`src/rtl/kmer_extractor.sv`:
```
// rtl/kmer_extractor.sv - streams 2-bit bases into a K-base window and records every overlapping K-mer
// Presents all SEQ_LEN-K+1 K-mers as a stable packed block once the sequence is consumed.
module kmer_extractor #(
   parameter  int K         = 16,
   parameter  int SEQ_LEN   = 64,
   localparam int NUM_KMERS = SEQ_LEN - K + 1
) (
   input  logic                              clk,
   input  logic                              rstN,
   input  logic                              start,
   input  logic                              baseValid,
   input  logic [1:0]                        base,
   output logic                              baseReady,
   output logic [NUM_KMERS-1:0][2*K-1:0]     kmers,
   output logic                              kmersValid,
   output logic                              busy
);

   localparam int            CW         = $clog2(SEQ_LEN + 1);
   localparam logic [CW-1:0] FIRST_KMER = CW'(K - 1);
   localparam logic [CW-1:0] LAST_BASE  = CW'(SEQ_LEN - 1);

   typedef enum logic [1:0] {
      S_IDLE = 2'd0,
      S_LOAD = 2'd1,
      S_DONE = 2'd2
   } state_t;

   state_t                        r_state;
   state_t                        w_next;
   logic [2*K-1:0]                r_window;
   logic [2*K-1:0]                w_window_next;
   logic [CW-1:0]                 r_base_count;
   logic [CW-1:0]                 w_kmer_idx;
   logic [NUM_KMERS-1:0][2*K-1:0] r_kmers;
   logic                          w_accept;
   logic                          w_clear;
   logic                          w_write;

   always_comb begin
      w_next   = r_state;
      w_accept = 1'b0;
      w_clear  = 1'b0;
      case (r_state)
         S_IDLE: begin
            if (start) begin
               w_clear = 1'b1;
               w_next  = S_LOAD;
            end
         end
         S_LOAD: begin
            // start is deliberately ignored here; only bases advance the load
            if (baseValid) begin
               w_accept = 1'b1;
               if (r_base_count == LAST_BASE) begin
                  w_next = S_DONE;
               end
            end
         end
         S_DONE: begin
            if (start) begin
               w_clear = 1'b1;
               w_next  = S_LOAD;
            end
         end
         default: begin
            w_next = S_IDLE;
         end
      endcase
   end

   assign w_window_next = {r_window[2*K-3:0], base};
   assign w_kmer_idx    = r_base_count - FIRST_KMER;
   assign w_write       = w_accept && (r_base_count >= FIRST_KMER);

   always_ff @(posedge clk or negedge rstN) begin
      if (!rstN) begin
         r_state      <= S_IDLE;
         r_window     <= '0;
         r_base_count <= '0;
      end else begin
         r_state <= w_next;
         if (w_clear) begin
            r_window     <= '0;
            r_base_count <= '0;
         end else if (w_accept) begin
            r_window     <= w_window_next;
            r_base_count <= r_base_count + 1'b1;
         end
      end
   end

   // Index decode by comparison keeps every write provably inside the array
   always_ff @(posedge clk or negedge rstN) begin
      if (!rstN) begin
         r_kmers <= '0;
      end else if (w_clear) begin
         r_kmers <= '0;
      end else if (w_write) begin
         for (int i = 0; i < NUM_KMERS; i++) begin
            if (w_kmer_idx == CW'(i)) begin
               r_kmers[i] <= w_window_next;
            end
         end
      end
   end

   assign baseReady  = (r_state == S_LOAD);
   assign busy       = (r_state == S_LOAD);
   assign kmersValid = (r_state == S_DONE);
   assign kmers      = r_kmers;

endmodule

```
`config.mk`:
```
export PLATFORM = asap7
export DESIGN_NAME = kmer_extractor
export DESIGN_NICKNAME = d
export VERILOG_FILES = /design/src/rtl/kmer_extractor.sv
export SDC_FILE = /design/constraint.sdc
export NUM_CORES = 2
export LEC_CHECK = 0
export ABC_AREA = 1
export CAP_MARGIN = 20
export CORE_ASPECT_RATIO = 0.6
export CORE_MARGIN = 1
export CORE_UTILIZATION = 42
export CORNER = TC
export DETAILED_ROUTE_END_ITERATION = 12
export DONT_BUFFER_PORTS = 1
export PLACE_DENSITY_LB_ADDON = 0.05
export SLEW_MARGIN = 10
export SYNTH_ARGS = -nofsm -noshare
export SYNTH_HDL_FRONTEND = slang
export SYNTH_SLANG_ARGS = --single-unit
```
`constraint.sdc`:
```
# times in ps, capacitances in fF
create_clock -name clk -period 710 [get_ports clk]
set_clock_uncertainty 5 [all_clocks]
set_input_delay 71 -clock clk [delete_from_list [all_inputs] [get_ports clk]]
set_output_delay 71 -clock clk [all_outputs]
set_load 1 [all_outputs]
```
======== Yosys cells after proc, flatten, opt, wreduce, memory -nomap -nowiden ========
Cells that the tools add are included.
storage, ports and cells
  flip-flop bits (word level) ............. 1607
  output and inout bits ................... 1571
  word-level logic and storage cells ...... 277
operators by class
  $add $sub $neg .......................... 2
  $lt $le $gt $ge ......................... 1
  equality and inequality tests ........... 54
  mux-type cells .......................... 63
  reductions and logical operators ........ 105
operator list
  cell                                                                count
  two-way mux 1568 bit                                                2
  two-way mux 32 bit                                                  49
  == test 7 x 6 -> 1 bit (second input constant)                      18
  == test 7 x 5 -> 1 bit (second input constant)                      16
  nonzero test 2 bit                                                  51
  AND reduction 2 bit                                                 49
  two-way mux 30 bit                                                  2
  == test 7 x 4 -> 1 bit (second input constant)                      8
  == test 7 x 3 -> 1 bit (second input constant)                      4
  == test 7 x 2 -> 1 bit (second input constant)                      2
  two-way mux 7 bit                                                   2
  adder 7 x 1 -> 7 bit (second input constant)                        1
  == test 7 x 1 -> 1 bit (second input constant)                      1
  greater-or-equal comparator 7 x 4 -> 1 bit (second input constant)  1
  logical NOT 7 bit                                                   1
  subtractor 7 x 4 -> 7 bit (second input constant)                   1
  two-way mux 2 bit                                                   3
  two-way mux 1 bit                                                   4
  inequality test 2 x 1 -> 1 bit (second input constant)              2
  case mux 2 bit (2 select lines)                                     1
  AND reduction 3 bit                                                 1
  == test 2 x 1 -> 1 bit (second input constant)                      1
  == test 2 bit (second input constant)                               1
  logical NOT 2 bit                                                   1
  other kinds (3)                                                     3

======== Depth between registers and ports, before layout ========
  depth after elaboration ................. 5
  mapped depth ............................ 13
  mapped depth without buffers ............ 9

======== Worst setup path before layout ========
No wires, ideal clock.
  path kind ............................... reg2reg
  start point ............................. register r_state[0]
  end point ............................... register r_kmers, in the netlist kmers[1185]
  data arrival time ....................... 333.8 ps
  slack ................................... 342.8 ps
  stages on the path, launching flop included .. 14
  buffers on the path ..................... 6
  period minus slack after synthesis ...... 367.2 ps
  cell sequence ........................... DFFASRHQNx1 > AND2x2 > BUFx6f > INVx2 > NAND2x1 > OA21x2 > BUFx6f > INVx2 > BUFx4f > BUFx2 > OR2x2 > BUFx3 > BUFx3 > OAI21x1
on the way
  word-level cells in the longest chain between the ends .. 5
  elaborated cells on any way between the ends .. 11
ends and longest elaborated chain
  element                                                            line  RTL
  start: declaration                                                 29    state_t r_state;
  start signal: assignment                                           82    r_state <= w_next;
  == test 2 bit (tied with other cells)                              44    case (r_state)
  OR reduction 2 bit (no line) or two-way mux 1 bit (tied branches)  --
  two-way mux 1 bit or logical AND 1 bit (tied branches)             --
  nonzero test 2 bit (no line)                                       --
  AND reduction 2 bit (no line)                                      --
  end signal: indexed assignment                                     102   r_kmers[i] <= w_window_next;
  end: declaration                                                   35    logic [NUM_KMERS-1:0][2*K-1:0] r_kmers;
Several ways; a longest one is shown, not always the timed one.
A chain may end at the register's enable or synchronous reset.

==> metrics.cfg <==
[run_status]
status=complete, but fails checks
violations=max-slew violations

[clock_tree]
clk_pin_slew_ps=17
cts.sinks=1607
htree_levels=3
clkLatencyLatePin_ps=115
cts_buffer_depth=3
root_buffer=BUFx16f
cts_tree=built
cts_buffers=84

[critical_path]
worst_ep_required_time_ps=830
worst_path_largest_cell_delay_ps=69
critPathArrivalTime_ps=794
cp-end-kind=async pin
cpMaxStageDelayCell=BUFx24
critical_path.cell_chain=BUFx2 -> BUFx2 -> BUFx8 -> BUFx24 -> BUFx24 -> BUFx24 -> BUFx24 -> BUFx24 -> BUFx24 -> BUFx24 -> BUFx24 -> BUFx24
path_common_cell=BUFx24
cp-start-kind=primary input
cp_max_fo=123
crit_type=in2async

[die]
die_h_um=43.3
die_x_um=70.8
initial_utilization_pct=42.3
row_count=152
io-pin-count=1577
die_area_um2=3070
coreArea_um2=2820

[detailed_routing]
drc=0
final_antenna_net_count=0
drt-vias-per-instance=8.62
drt_iter0_markers=1668
drt-wirelength-per-cell_um=4.46
vias=83000
wl_um=43000
first_pass_iters=4

[job]
drv_cap=0

[synth]
synth.top_cell.area_share_pct=51.0
synth_area_leader_cell=DFFASRHQNx1
synth-async-reset-ratio_pct=100
yosysSeqAreaShare_pct=51.0
synthTopCellsByCount=OAI21x1, INVx1, DFFASRHQNx1
yosysMostFrequentCell=OAI21x1
syn_area_per_cell_um2=0.152
yosysUniqueCellTypes=32
syn-cell-area_um2=1190
ys_ff_latch=1607
syn_inst=7873
synth_flop_cell=DFFASRHQNx1
yosysWarningCount=1
synthTopCellsByArea=DFFASRHQNx1, OAI21x1, NAND3x1

[layout]
insertedDiodeCount=0
nNetsFinal=9115
multi_input_area_um2=458
nFillCells=14200
syn_to_final_growth_pct=9.11
register_area_um2=609
drive_above_1_share_pct=6.48

[placement]
io_buffers=0
hpwl_um=29700
routabilityCongestion=0.591

[sta]
fin_tns_setup_ps=0
rsz0062_at_grt=no
min_period_ps=674
clock.fmax_ghz=1.48
slew_violations=67
worst_slew_pin_slew_ps=423
setup_viol=0
fin_crit_sh_pct=94.9
slew-limit-headroom_pct=-32.0
finalHoldViolations=0

[grt]
grt-ovfl-total=0
grt_max_degree=222
grt.total_usage_pct=16.1
grt_pass1_wl_um=56400
grt_pass1_vias=65300

[power]
peakVddDrop_mv=3.52
p_per_area_nw_per_um2=7710
total_power_mw=10.0
leakagePower_nw=812

[min_path]
worstHoldPathType=in2async

[state kept, by name, summed over array words and instances (netlist names)]
signal,cells
r_base_count,7
r_window,30
r_state,2
kmers,1568
[kinds of logic after synthesis]
family                 synth area share, %
AO/OA/AOI/OAI                         24.8
XOR/XNOR                            0.0134
buffers and inverters                 10.6
flip-flops                            51.0
other                              0.00366
AND/OR/NAND/NOR                       13.5
[repair_timing]
action / 4_1_cts / 5_1_grt
endpoints found under the hold margin: 473 / 0
hold buffers: 8 / 0
setup endpoints to repair: 0 / 23
setup buffers: 0 / 0
[path summary, 6_finish.rpt]
path,from,to,slack (ps),cells after the start
setup / recovery,rstN,kmers[276]$_DFFE_PN0P_,36,12
min in group clk,baseValid,r_base_count[2]$_DFFE_PN0P_,28,4
max in group clk,r_state[0]$_DFFE_PN0P_,kmers[209]$_DFFE_PN0P_,79,6
hold reg to reg,kmers[322]$_DFFE_PN0P_,kmers[322]$_DFFE_PN0P_,64,3
hold / removal,rstN,kmers[605]$_DFFE_PN0P_,9,4
setup reg to reg,r_state[0]$_DFFE_PN0P_,kmers[209]$_DFFE_PN0P_,79,6
[worst max-delay path: cells and delay by family]
| family | cells | cell delay [ps] |
|---|---|---|
| buf+inv | 12 | 471 |
[per-stage QoR]
stage	instance area, um2	cells	setup WS [ps]	hold WS (ps)	util, %
4_1_cts	1300	9616	136	0.981	45.9
3_5_place_dp	1250	9459	130	46.7	44.3
2_1_floorplan	1260	9479	343	44.8	-
6_report	1300	9630	36.0	8.52	46.2
5_1_grt	1300	9630	30.9	3.92	46.2
3_3_place_gp	1250	9456	144	46.8	44.3
[power by group]
| part | total, mW | internal, mW | switching [mW] | leakage (nW) |
|---|---|---|---|---|
| Combinational | 4.17 | 0.935 | 3.23 | 498 |
| Clock | 2.38 | 1.36 | 1.02 | 72.0 |
| Sequential | 3.49 | 3.24 | 0.252 | 242 |
[layout by cell type (no fill, tap or decap), types with 2 or more instances in the layout]
master and n:
INVx6 4, INVx1 1597, NAND3x1 480, AND2x2 8
INVx4 4, AO21x1 99, BUFx16f 2, OR3x1 2
BUFx24 109, INVx5 5, OA21x2 34, INVx3 28
TIEHIx1 1607, BUFx2 15, BUFx3 164, NAND2x2 61
BUFx10 21, NOR2x1 138, OR2x2 28, INVx2 19
OAI21x1 2323, AOI21x1 111, AND5x1 2, AO32x1 4
AND4x1 9, NOR2x2 27, AND3x1 7, NAND2x1 559
BUFx8 13, BUFx6f 41, INVx8 5, NOR3x1 32
DFFASRHQNx1 1607
[final cells by class]
type,instances,area share [%]
clock buffer,117,3.25
clock inverter,32,0.273
inverter,1632,5.54
multi-input combinational,3929,35.2
sequential,1607,46.7
tap,458,1.02
tie,1607,5.39
timing repair buffer,248,2.61
[per-layer routing]
layer  track usage (%)  vias up  wire [um]
M1                   -    25300          -
M2                35.7    49500      14700
M3                29.3     6668      18600
M4                9.27     1426       6450
M5                6.03       34       3120
M6               0.185       10         57
M7                   0        -          0
Note: power is estimated with default switching activity, not from simulation.
